[config.mk]
export PLATFORM = asap7
export DESIGN_NAME = otp_cipher_engine
export DESIGN_NICKNAME = d
export VERILOG_FILES = /design/src/rtl/otp_pkg.sv /design/src/rtl/otp_lfsr.sv /design/src/rtl/otp_cipher_engine.sv
export SDC_FILE = /design/constraint.sdc
export NUM_CORES = 1
export LEC_CHECK = 0
export ABC_CLOCK_PERIOD_IN_PS = 1307
export BUFFER_PORTS_ARGS = -buffer_cell BUFx3_ASAP7_75t_R
export CAP_MARGIN = 25
export CORE_ASPECT_RATIO = 1.1
export CORE_MARGIN = 1
export CORE_UTILIZATION = 35
export CORNER = WC
export DETAILED_ROUTE_END_ITERATION = 16
export GPL_ROUTABILITY_DRIVEN = 1
export MAX_ROUTING_LAYER = M5
export PLACE_DENSITY = 0.52
export REMOVE_ABC_BUFFERS = 1
export SLEW_MARGIN = 20
export SYNTH_ARGS = -nofsm -noshare
export SYNTH_HDL_FRONTEND = slang
export SYNTH_HIERARCHICAL = 1
export SYNTH_MINIMUM_KEEP_SIZE = 0
export SYNTH_SLANG_ARGS = --single-unit
export TNS_END_PERCENT = 5
[constraint.sdc]
# times in ps, capacitances in fF
create_clock -name clk -period 1307 [get_ports clk]
set_clock_uncertainty 15 [all_clocks]
set_input_delay 130.7 -clock clk [delete_from_list [all_inputs] [get_ports clk]]
set_output_delay 130.7 -clock clk [all_outputs]
set_load 0.5 [all_outputs]
[src/rtl/otp_pkg.sv]
// Shared definitions for the one-time-pad cipher engine: the FSM state enum,
// the request mode encoding and the default Galois tap masks for each
// generator width.
package otp_pkg;

  typedef enum logic {
    ZERO = 1'b0,
    RUN  = 1'b1
  } otp_state_e;

  localparam logic MODE_ENC = 1'b0;
  localparam logic MODE_DEC = 1'b1;

  // Right-shifting Galois masks for maximal-length polynomials. Widths not
  // listed fall back to x^w + 1 so that feedback is never all-zero.
  function automatic logic [63:0] default_taps(input int unsigned width);
    logic [63:0] taps;
    case (width)
      8:       taps = 64'h0000_0000_0000_00B8;
      16:      taps = 64'h0000_0000_0000_B400;
      24:      taps = 64'h0000_0000_00E1_0000;
      32:      taps = 64'h0000_0000_8020_0003;
      64:      taps = 64'hD800_0000_0000_0000;
      default: taps = (64'd1 << (width - 1)) | 64'd1;
    endcase
    return taps;
  endfunction

endpackage

[src/rtl/otp_lfsr.sv]
// Galois LFSR pad generator. Advances one step per cycle when step is high.
// Ports:
//   clk, rst_n   clock and synchronous active-low reset (loads SEED)
//   step         advance the generator by one state
//   pad          low OUT_W bits of the current state
module otp_lfsr
  import otp_pkg::*;
#(
  parameter int unsigned            WIDTH = 16,
  parameter int unsigned            OUT_W = 8,
  parameter logic [WIDTH-1:0]       SEED  = WIDTH'(16'hACE1),
  parameter logic [WIDTH-1:0]       TAPS  = WIDTH'(default_taps(WIDTH))
) (
  input  logic             clk,
  input  logic             rst_n,
  input  logic             step,
  output logic [OUT_W-1:0] pad
);

  logic [WIDTH-1:0] state_q;

  // Shift right; the bit falling out of the LSB folds back through the taps.
  always_ff @(posedge clk) begin
    if (!rst_n) begin
      state_q <= SEED;
    end else if (step) begin
      state_q <= (state_q >> 1) ^ ({WIDTH{state_q[0]}} & TAPS);
    end
  end

  assign pad = state_q[OUT_W-1:0];

endmodule

[src/rtl/otp_cipher_engine.sv]
// One-time-pad cipher engine. Encrypts draw a fresh pad from the LFSR, store it
// in a small pad slot array and return the slot index; decrypts XOR with a
// stored pad selected by index. After reset the pad store is zeroed one slot
// per cycle before requests are accepted.
// Optional feature: define OTP_ONE_SHOT_EN to invalidate a pad after its first
// successful decrypt.
// Ports:
//   clk, rst_n                     clock, synchronous active-low reset
//   ena                            block enable; low freezes all state
//   in_valid/in_ready              request handshake
//   in_data, in_mode, in_idx       request payload (mode 0 enc, 1 dec)
//   out_valid/out_ready            response handshake
//   out_data, out_idx, out_err     response payload
//   pad_count                      number of valid pad slots
module otp_cipher_engine
  import otp_pkg::*;
#(
  parameter int unsigned       DATA_W    = 8,
  parameter int unsigned       PAD_DEPTH = 8,
  parameter int unsigned       LFSR_W    = 16,
  parameter logic [LFSR_W-1:0] LFSR_SEED = LFSR_W'(16'hACE1),
  localparam int unsigned      IDX_W     = $clog2(PAD_DEPTH)
) (
  input  logic              clk,
  input  logic              rst_n,
  input  logic              ena,
  input  logic              in_valid,
  output logic              in_ready,
  input  logic [DATA_W-1:0] in_data,
  input  logic              in_mode,
  input  logic [IDX_W-1:0]  in_idx,
  output logic              out_valid,
  input  logic              out_ready,
  output logic [DATA_W-1:0] out_data,
  output logic [IDX_W-1:0]  out_idx,
  output logic              out_err,
  output logic [IDX_W:0]    pad_count
);

  localparam int unsigned CNT_W = IDX_W + 1;

  otp_state_e        state_q, state_d;
  logic [IDX_W-1:0]  clr_ptr_q;
  logic [IDX_W-1:0]  wr_ptr_q;
  logic [PAD_DEPTH-1:0] valid_q;
  logic [DATA_W-1:0] mem_q [PAD_DEPTH];
  logic [DATA_W-1:0] pad;
  logic              accept, enc, dec, dec_hit, zeroing;

  assign in_ready = ena && (state_q == RUN) && (!out_valid || out_ready);
  assign accept   = in_valid && in_ready;
  assign enc      = accept && (in_mode == MODE_ENC);
  assign dec      = accept && (in_mode == MODE_DEC);
  assign dec_hit  = dec && valid_q[in_idx];
  assign zeroing  = ena && (state_q == ZERO);

  otp_lfsr #(
    .WIDTH (LFSR_W),
    .OUT_W (DATA_W),
    .SEED  (LFSR_SEED)
  ) u_lfsr (
    .clk   (clk),
    .rst_n (rst_n),
    .step  (enc),
    .pad   (pad)
  );

  // State register
  always_ff @(posedge clk) begin
    if (!rst_n) state_q <= ZERO;
    else        state_q <= state_d;
  end

  // Next state: leave ZERO once the last slot has been cleared
  always_comb begin
    state_d = state_q;
    case (state_q)
      ZERO:    if (ena && (clr_ptr_q == IDX_W'(PAD_DEPTH - 1))) state_d = RUN;
      RUN:     state_d = RUN;
      default: state_d = ZERO;
    endcase
  end

  // Pad storage; no reset, it is scrubbed during ZERO instead
  always_ff @(posedge clk) begin
    if (zeroing) begin
      mem_q[clr_ptr_q] <= '0;
    end else if (enc) begin
      mem_q[wr_ptr_q] <= pad;
    end
  end

  // Control, slot bookkeeping and response registers
  always_ff @(posedge clk) begin
    if (!rst_n) begin
      clr_ptr_q <= '0;
      wr_ptr_q  <= '0;
      valid_q   <= '0;
      out_valid <= 1'b0;
      out_data  <= '0;
      out_idx   <= '0;
      out_err   <= 1'b0;
      pad_count <= '0;
    end else begin
      if (zeroing) begin
        clr_ptr_q          <= clr_ptr_q + IDX_W'(1);
        valid_q[clr_ptr_q] <= 1'b0;
      end

      if (accept)                out_valid <= 1'b1;
      else if (ena && out_ready) out_valid <= 1'b0;

      if (enc) begin
        out_data          <= in_data ^ pad;
        out_idx           <= wr_ptr_q;
        out_err           <= 1'b0;
        valid_q[wr_ptr_q] <= 1'b1;
        // Overwriting a live slot leaves the count unchanged (saturation)
        if (!valid_q[wr_ptr_q]) pad_count <= pad_count + CNT_W'(1);
        wr_ptr_q          <= wr_ptr_q + IDX_W'(1);
      end else if (dec) begin
        out_idx <= in_idx;
        if (dec_hit) begin
          out_data <= mem_q[in_idx] ^ in_data;
          out_err  <= 1'b0;
`ifdef OTP_ONE_SHOT_EN
          valid_q[in_idx] <= 1'b0;
          pad_count       <= pad_count - CNT_W'(1);
`endif
        end else begin
          out_data <= '0;
          out_err  <= 1'b1;
        end
      end
    end
  end

endmodule

==> results.yml, run 1 <==
floorplanning:
  initial_utilization_pct: 35.8
  fp.dieW_um: 16.8
  dieArea_um2: 307
  num_rows: 59
  core_um2: 235
  die_h_um: 18.3
  io_pins: 35
layout:
  final_cell_area_um2: 86.5
  nNetsFinal: 679
  mostFrequentLayoutCells: "DFFHQNx1, NAND2x1, INVx1"
  num_antenna_cells: 0
  nFillCells: 1130
  drive_gt1_share_pct: 34.8
  areaGrowthSynthToFinish_pct: 2.70
  final_common_cell: "DFFHQNx1"
cts:
  cts_setup_buffers: 0
  clk_path_buf_depth: 2
  cts_resized: 0
  cts_buffers: 9
  holdBufCountCts: 0
  htreeDepth: 3
  tritoncts: "done"
  clkLatencyLatePin_ps: 100
  cts.sinks: 112
  path_clk_slew_ps: 50
  root_buffer: "BUFx4"
timing:
  tightest_slew_ps: 220
  setup_viol: 0
  drv_slew: 0
  relSlewSlack_pct: 31.4
  fin_tns_setup_ps: 0
  fin_crit_ps: 605
  final_hold_viol_count: 0
  hold_ws_ps: 57.8
  max_freq_mhz: 1650
  rsz0062_at_grt: "no"
  fin_crit_sh_pct: 46.3
global_route:
  grt-ovfl-total: 0
  grt_use_m3_pct: 12.3
  grt_pass1_vias: 4974
  grt_max_degree: 50
  gr-usage-m2_pct: 15.1
  grt.busiest_layer: "M2"
  grt.total_usage_pct: 8.19
  use_m4_pct: 1.35
  grt_first_pass_wirelength_um: 2480
synthesis:
  post_synth.cell_area_avg_um2: 0.125
  yosysUniqueCellTypes: 29
  synth_warnings: 33
  ys_ff_latch: 112
  synth_top_area_share_pct: 38.8
  synth_compound_area_share_pct: 21.9
  yosys.area.top_type: "DFFHQNx1"
  ys_dominant_reg_cell: "DFFHQNx1"
  async_reset_ff_share_pct: 0
  ys_seq_area_share_pct: 38.8
  ys_top_cells_by_area: "DFFHQNx1, NAND2x1, OA21x2"
  synthAdderAreaFrac_pct: 0
  synthCells: 676
  synth_xor_area_share_pct: 4.19
  syn_area_um2: 84.2
  synth_comb_area_leader: "simple AND/OR/NAND/NOR gates"
  synthSimpleGateAreaFrac_pct: 23.8
power_and_ir_drop:
  netSwitchingPower_mw: 0.0440
  internal_power_mw: 0.125
  power_mw: 0.170
  p_leak_nw: 1130
  p_clk_share_pct: 26.0
  ir_drop_uv: 431
  combPwrFrac_pct: 16.4
  pwr_density_cell_nw_per_um2: 1970
  swShare_pct: 25.8
  pwr-share-seq_pct: 57.6
routing:
  drt_iter0_drc: 126
  avgRoutedWirePerCell_um: 1.99
  routed_wl_um: 1560
  ant_nets: 0
  via_count: 5216
  detail_route.first_pass.iterations: 6
  viasPerCell: 6.64
  drc: 0
critical_path:
  cp.arrival_ps: 688
  start_kind: "register"
  cp_max_fo: 37
  ff2ff_path_depth: 7
  worstSetupEndpointType: "register"
  critPathRequiredTime_ps: 1390
  crit_type: "reg2reg"
placement:
  dpl.hpwl_um: 1110
  place_congestion: 0.595
  port_buffers: 34
  dpl_cell_area_um2: 84.4
run:
  maxCapViolCount: 0
min_path:
  hold_depth: 3
  min_path_type: "in2reg"
status:
  outcome: "complete, no violations"
metrics by stage:
step / instances / setup slack (ps) / utilization, %
2_1_floorplan: 617 / 734 / -
3_3_place_gp: 769 / 674 / 36.0
3_5_place_dp: 769 / 666 / 36.0
4_1_cts: 785 / 703 / 36.8
5_1_grt: 785 / 679 / 36.8
6_report: 785 / 702 / 36.8
critical path: stages, from the launching register on:
cell and delay [ps]:
DFFHQNx1 109, NOR2x1 29, OR5x1 102, INVx3 78, AND4x1 67, AO21x1 109
NOR2x1 41, AO21x2 44
synthesized netlist by cell type (5+ instances only):
library cell	n
AND4x1	5
AND2x2	37
XNOR2x2	5
INVx1	74
NOR2x1	51
OA21x2	62
AO21x1	60
BUFx2	38
DFFHQNx1	112
AND3x1	19
NAND2x1	90
OA211x2	45
OR4x1	9
AOI21x1	5
OR2x2	10
BUFx12f	5
BUFx6f	11
XOR2x2	17
final cells by class:
cell class	count	area, µm²	share of cell area (%)
timing repair buffer	34	2.97	3.44
sequential	112	32.7	37.8
tap	118	3.44	3.98
multi-input combinational	429	42.0	48.6
clock inverter	4	0.612	0.708
inverter	76	3.37	3.90
clock buffer	12	1.40	1.62
power by group through the flow:
stage	registers, mW	clock network, mW	logic (mW)
2_1_floorplan	0.101	0	0.0231
3_3_place_gp	0.102	0	0.0276
3_5_place_dp	0.102	0	0.0279
4_1_cts	0.0981	0.0453	0.0281
5_1_grt	0.0986	0.0475	0.0296
6_report	0.0980	0.0443	0.0279
worst paths after layout:
| kind | startpoint | end | slack, ps |
|---|---|---|---|
| max reg2reg | out_valid | mem_q[6][6] | 702 |
| min reg2reg | mem_q[5][6] | mem_q[5][6] | 82 |
| min | out_ready | out_valid | 58 |
| max | out_valid | mem_q[6][6] | 702 |
registers in the layout, indices dropped and copies added (netlist names):
name / cells
out_valid: 1
u_lfsr/state_q: 16
valid_q: 8
wr_ptr_q: 3
mem_q: 64
out_err: 1
pad_count: 4
out_data: 8
clr_ptr_q: 3
state_q: 1
out_idx: 3
layer usage:
metal / wire length, µm / share of wire, %
M5: 39 / 2.5
M3: 741 / 47
M2: 706 / 45
M6: 0 / 0
M7: 0 / 0
M4: 77 / 4.9
cells by family (layout without fill, tap and decap cells):
| group | after synthesis | count (layout) |
|---|---|---|
| AOI/OAI and AO/OA | 181 | 181 |
| xor gates and xnor gates | 22 | 22 |
| buffers and inverters | 135 | 126 |
| DFF | 112 | 112 |
| and+or+nand+nor | 226 | 226 |
(Power assumes the default switching activity.)
==> run 2: changes to the inputs <==
--- a/config.mk
+++ b/config.mk
@@ -5,7 +5,7 @@
 export SDC_FILE = /design/constraint.sdc
 export NUM_CORES = 1
 export LEC_CHECK = 0
-export ABC_CLOCK_PERIOD_IN_PS = 1307
+export ABC_CLOCK_PERIOD_IN_PS = 620
 export BUFFER_PORTS_ARGS = -buffer_cell BUFx3_ASAP7_75t_R
 export CAP_MARGIN = 25
 export CORE_ASPECT_RATIO = 1.1
==> constraint.sdc (replaced) <==
# times in ps, capacitances in fF
create_clock -name clk -period 620 [get_ports clk]
set_clock_uncertainty 15 [all_clocks]
set_input_delay 62 -clock clk [delete_from_list [all_inputs] [get_ports clk]]
set_output_delay 62 -clock clk [all_outputs]
set_load 0.5 [all_outputs]
==> results.yml, run 2 (synthesis gave the netlist of run 1 again) <==
status:
  outcome: "complete, no violations"
routing:
  drc: 0
  routed_wl_um: 1620
  avgRoutedWirePerCell_um: 2.04
  via_count: 5294
  detail_route.first_pass.iterations: 3
  viasPerCell: 6.66
  drt_iter0_drc: 87
  ant_nets: 0
min_path:
  min-delay-start: "in_data[2]"
  hold_depth: 3
  worstHoldEndpoint: "out_data[2]"
  min_path_type: "in2reg"
cts:
  root_buffer: "BUFx4"
  cts_resized: 0
  path_clk_slew_ps: 49
  cts_setup_buffers: 0
  clk_path_buf_depth: 2
  tritoncts: "done"
  cts_buffers: 9
  holdBufCountCts: 2
  clkLatencyLatePin_ps: 100
  cts.sinks: 112
  htreeDepth: 3
timing:
  final_hold_viol_count: 0
  setup_viol: 0
  drv_slew: 0
  fin_crit_sh_pct: 91.2
  rsz0062_at_grt: "no"
  tightest_slew_ps: 231
  fin_crit_ps: 565
  fin_tns_setup_ps: 0
  hold_ws_ps: 10.1
  relSlewSlack_pct: 27.7
  max_freq_mhz: 1770
layout:
  num_antenna_cells: 0
  final_common_cell: "DFFHQNx1"
  nFillCells: 1132
  largest_reg_flops: 64
  top_regs: "mem_q (64), u_lfsr/state_q (16)"
  drive_gt1_share_pct: 35.7
  regMostFlops: "mem_q"
  areaGrowthSynthToFinish_pct: 3.41
  nNetsFinal: 689
  mostFrequentLayoutCells: "DFFHQNx1, NAND2x1, INVx1"
floorplanning:
  die_h_um: 18.3
  fp.dieW_um: 16.8
  num_rows: 59
  initial_utilization_pct: 35.8
  core_um2: 235
  dieArea_um2: 307
  io_pins: 35
critical_path:
  cp.arrival_ps: 630
  r2r_start: "out_valid"
  crit_slowest_cell: "DFFHQNx1"
  critical_path.top_delay_family: "buffers and inverters"
  path_buf_inv: 3
  ff2ff_path_depth: 7
  crit_type: "reg2reg"
  regToRegEndpoint: "u_lfsr/state_q[12]"
  critPathMaxStageDelay_ps: 108
  r2r_setup_slack_ps: 55
  critPathRequiredTime_ps: 684
  worstSetupEndpointType: "register"
  start_kind: "register"
  path_cells: "NOR2x1 -> OR5x1 -> INVx3 -> BUFx3 -> INVx1 -> NAND2x1 -> OA211x2"
  cp_max_fo: 25
global_route:
  grt_max_degree: 50
  grt_pass1_vias: 4994
  grt.total_usage_pct: 8.57
  grt_first_pass_wirelength_um: 2580
  grt-ovfl-total: 0
placement:
  place_congestion: 0.628
  port_buffers: 34
  dpl.hpwl_um: 1110
power_and_ir_drop:
  pwr_density_cell_nw_per_um2: 4050
  ir_drop_uv: 1070
  p_leak_nw: 1140
run:
  maxCapViolCount: 0
-- run 2: cell types whose count changed in the layout (fill, tap and decap cells not counted), sizes merged --
cell | previous run | this run
BUF | 46 | 57
INV | 79 | 78
-- run 2: layer usage --
metal  share of wire [%]  routed length (µm)  track usage (%)
M3                    49                 796             13.3
M6                     0                   0                -
M7                     0                   0                -
M5                   2.2                  36             1.95
M4                   5.1                  82             1.18
M2                    44                 705             15.6
-- run 2: cell type report --
| type | instances | area (µm²) | share of cell area, % |
|---|---|---|---|
| clock buffer | 13 | 1.34 | 1.54 |
| clock inverter | 3 | 0.496 | 0.569 |
| inverter | 76 | 3.37 | 3.87 |
| multi-input combinational | 429 | 42.0 | 48.2 |
| sequential | 112 | 32.7 | 37.5 |
| tap | 118 | 3.44 | 3.95 |
| timing repair buffer | 44 | 3.75 | 4.30 |
-- run 2: worst register-to-register path: stages (launching register included) --
cell and delay [ps]:
DFFHQNx1 108, NOR2x1 30, OR5x1 103, INVx3 47
BUFx3 79, INVx1 81, NAND2x1 38, OA211x2 45
-- run 2: through the flow --
stage	setup slack (ps)	cell area [µm²]	power, mW	instances	util, %
2_1_floorplan	70.3	78.0	0.261	617	-
3_3_place_gp	74.8	85.0	0.271	776	36.2
6_report	54.8	87.1	0.353	795	37.1
4_1_cts	57.9	87.0	0.355	794	37.0
5_1_grt	33.8	87.1	0.364	795	37.1
3_5_place_dp	67.0	85.0	0.272	776	36.2
-- run 2: report_power, final --
part / switching [mW] / internal [mW] / total, mW
clock network: 0.0558 / 0.0320 / 0.0879
logic: 0.0235 / 0.0343 / 0.0586
registers: 0.0118 / 0.194 / 0.206
-- run 2: worst max-delay path by stage --
| stage | from | to | slack, ps | cells after the start |
|---|---|---|---|---|
| CTS | out_valid | u_lfsr/state_q[8] | 58 | 7 |
| global placement | out_valid | u_lfsr/state_q[12] | 75 | 7 |
| global route | out_valid | u_lfsr/state_q[12] | 34 | 7 |
| finish | out_valid | u_lfsr/state_q[12] | 55 | 7 |
| floorplan | out_valid | mem_q[6][6] | 70 | 6 |
| detailed placement | out_valid | u_lfsr/state_q[12] | 67 | 7 |
==> run 3: changes to the inputs <==
--- a/config.mk
+++ b/config.mk
@@ -15,7 +15,7 @@
 export DETAILED_ROUTE_END_ITERATION = 16
 export GPL_ROUTABILITY_DRIVEN = 1
 export MAX_ROUTING_LAYER = M5
-export PLACE_DENSITY = 0.52
+export PLACE_DENSITY_LB_ADDON = 0.2
 export REMOVE_ABC_BUFFERS = 1
 export SLEW_MARGIN = 20
 export SYNTH_ARGS = -nofsm -noshare
==> results.yml, run 3 (synthesis gave the netlist of run 1 again) <==
routing:
  drc: 0
  drt_iter0_drc: 118
  ant_nets: 0
  via_count: 5373
  routed_wl_um: 1590
  viasPerCell: 6.77
  detail_route.first_pass.iterations: 4
  avgRoutedWirePerCell_um: 2.00
critical_path:
  critPathMaxStageDelay_ps: 109
  r2r_start: "out_valid"
  worstSetupEndpointType: "register"
  critical_path.top_delay_family: "buffers and inverters"
  cp.arrival_ps: 606
  start_kind: "register"
  crit_slowest_cell: "DFFHQNx1"
  ff2ff_path_depth: 7
  r2r_setup_slack_ps: 81
  path_buf_inv: 3
  crit_type: "reg2reg"
  critPathRequiredTime_ps: 687
  path_cells: "NOR2x1 -> OR5x1 -> INVx3 -> BUFx5 -> INVx1 -> NAND2x1 -> OA211x2"
  cp_max_fo: 30
  regToRegEndpoint: "u_lfsr/state_q[12]"
run:
  maxCapViolCount: 0
power_and_ir_drop:
  swShare_pct: 25.9
  p_clk_share_pct: 30.1
  p_leak_nw: 1160
  power_mw: 0.379
  netSwitchingPower_mw: 0.0984
  pwr_density_cell_nw_per_um2: 4300
  ir_drop_uv: 1050
  combPwrFrac_pct: 15.5
  pwr-share-seq_pct: 54.4
  internal_power_mw: 0.280
layout:
  top_regs: "mem_q (64), u_lfsr/state_q (16)"
  regArea_um2: 32.7
  regMostFlops: "mem_q"
  fin_util_pct: 37.5
  nNetsFinal: 688
  num_antenna_cells: 0
  final_cells: 794
  final_cell_area_um2: 88.2
  multi_input_area_um2: 42.0
  mostFrequentLayoutCells: "DFFHQNx1, NAND2x1, INVx1"
  final_common_cell: "DFFHQNx1"
  areaGrowthSynthToFinish_pct: 4.73
  nFillCells: 1117
  largest_reg_flops: 64
  drive_gt1_share_pct: 35.7
floorplanning:
  die_h_um: 18.3
  io_pins: 35
  dieArea_um2: 307
  core_um2: 235
  fp.dieW_um: 16.8
  num_rows: 59
  initial_utilization_pct: 35.8
global_route:
  grt_first_pass_wirelength_um: 2500
  grt_max_degree: 50
  grt-ovfl-total: 0
  grt_pass1_vias: 4827
  grt.total_usage_pct: 8.25
min_path:
  hold_depth: 3
  min-delay-start: "in_data[4]"
  min_path_type: "in2reg"
  worstHoldEndpoint: "out_data[4]"
placement:
  post-place-cells: 774
  port_buffers: 34
  place_congestion: 0.619
  dpl_cell_area_um2: 84.9
  dpl.hpwl_um: 1080
  place_ws_ps: 91.1
timing:
  hold_ws_ps: 6.63
  tightest_slew_ps: 234
  setup_ws_ps: 80.5
  fin_crit_ps: 539
  drv_slew: 0
  fin_tns_setup_ps: 0
  final_hold_viol_count: 0
  rsz0062_at_grt: "no"
  relSlewSlack_pct: 26.8
  max_freq_mhz: 1850
  fin_crit_sh_pct: 87.0
  setup_viol: 0
cts:
  clkLatencyLatePin_ps: 103
  root_buffer: "BUFx4"
  cts_resized: 0
  htreeDepth: 3
  clk_path_buf_depth: 2
  cts.sinks: 112
  path_clk_slew_ps: 55
  tritoncts: "done"
  cts_setup_buffers: 0
  cts_buffers: 9
status:
  outcome: "complete, no violations"
==> run 3: final cells by class <==
class                           instances  share of cell area (%)
Multi-Input combinational cell        429                    47.6
Clock inverter                          5                    1.36
Tap cell                              118                    3.90
Timing Repair Buffer                   43                    4.20
Inverter                               76                    3.82
Clock buffer                           11                    2.03
Sequential cell                       112                    37.0
==> run 3: worst max path at each step <==
stage,from,to,depth (start not counted)
6_report,out_valid,u_lfsr/state_q[12],7
5_1_grt,out_valid,u_lfsr/state_q[12],7
4_1_cts,out_valid,u_lfsr/state_q[8],7
3_5_place_dp,out_valid,u_lfsr/state_q[12],7
3_3_place_gp,out_valid,u_lfsr/state_q[12],7
2_1_floorplan,out_valid,mem_q[6][6],6
==> run 3: power groups by stage <==
stage	combinational [mW]	clock, mW	sequential, mW
final	0.0586	0.114	0.206
after global routing	0.0618	0.121	0.207
after CTS	0.0587	0.116	0.206
after detailed placement	0.0581	0	0.214
after global placement	0.0577	0	0.214
after floorplan	0.0480	0	0.213
==> run 3: worst min-delay path, delay by kind of cell <==
family          cells  cell delay (ps)
buf+inv             1               20
compound gates      1               34
xor+xnor            1               39
==> run 3: what timing repair did <==
item | 4_1_cts | 5_1_grt
hold buffers | 3 | 1
hold endpoints to repair | 2 | 1
setup endpoints to repair | 0 | 0
==> run 3: routing by layer <==
layer	global-route usage, %	up-vias	wire length, µm
M1	-	2174	-
M2	15.8	2951	725
M3	12.1	218	743
M4	1.20	30	80
M5	1.90	0	35
M6	-	0	0
M7	-	-	0
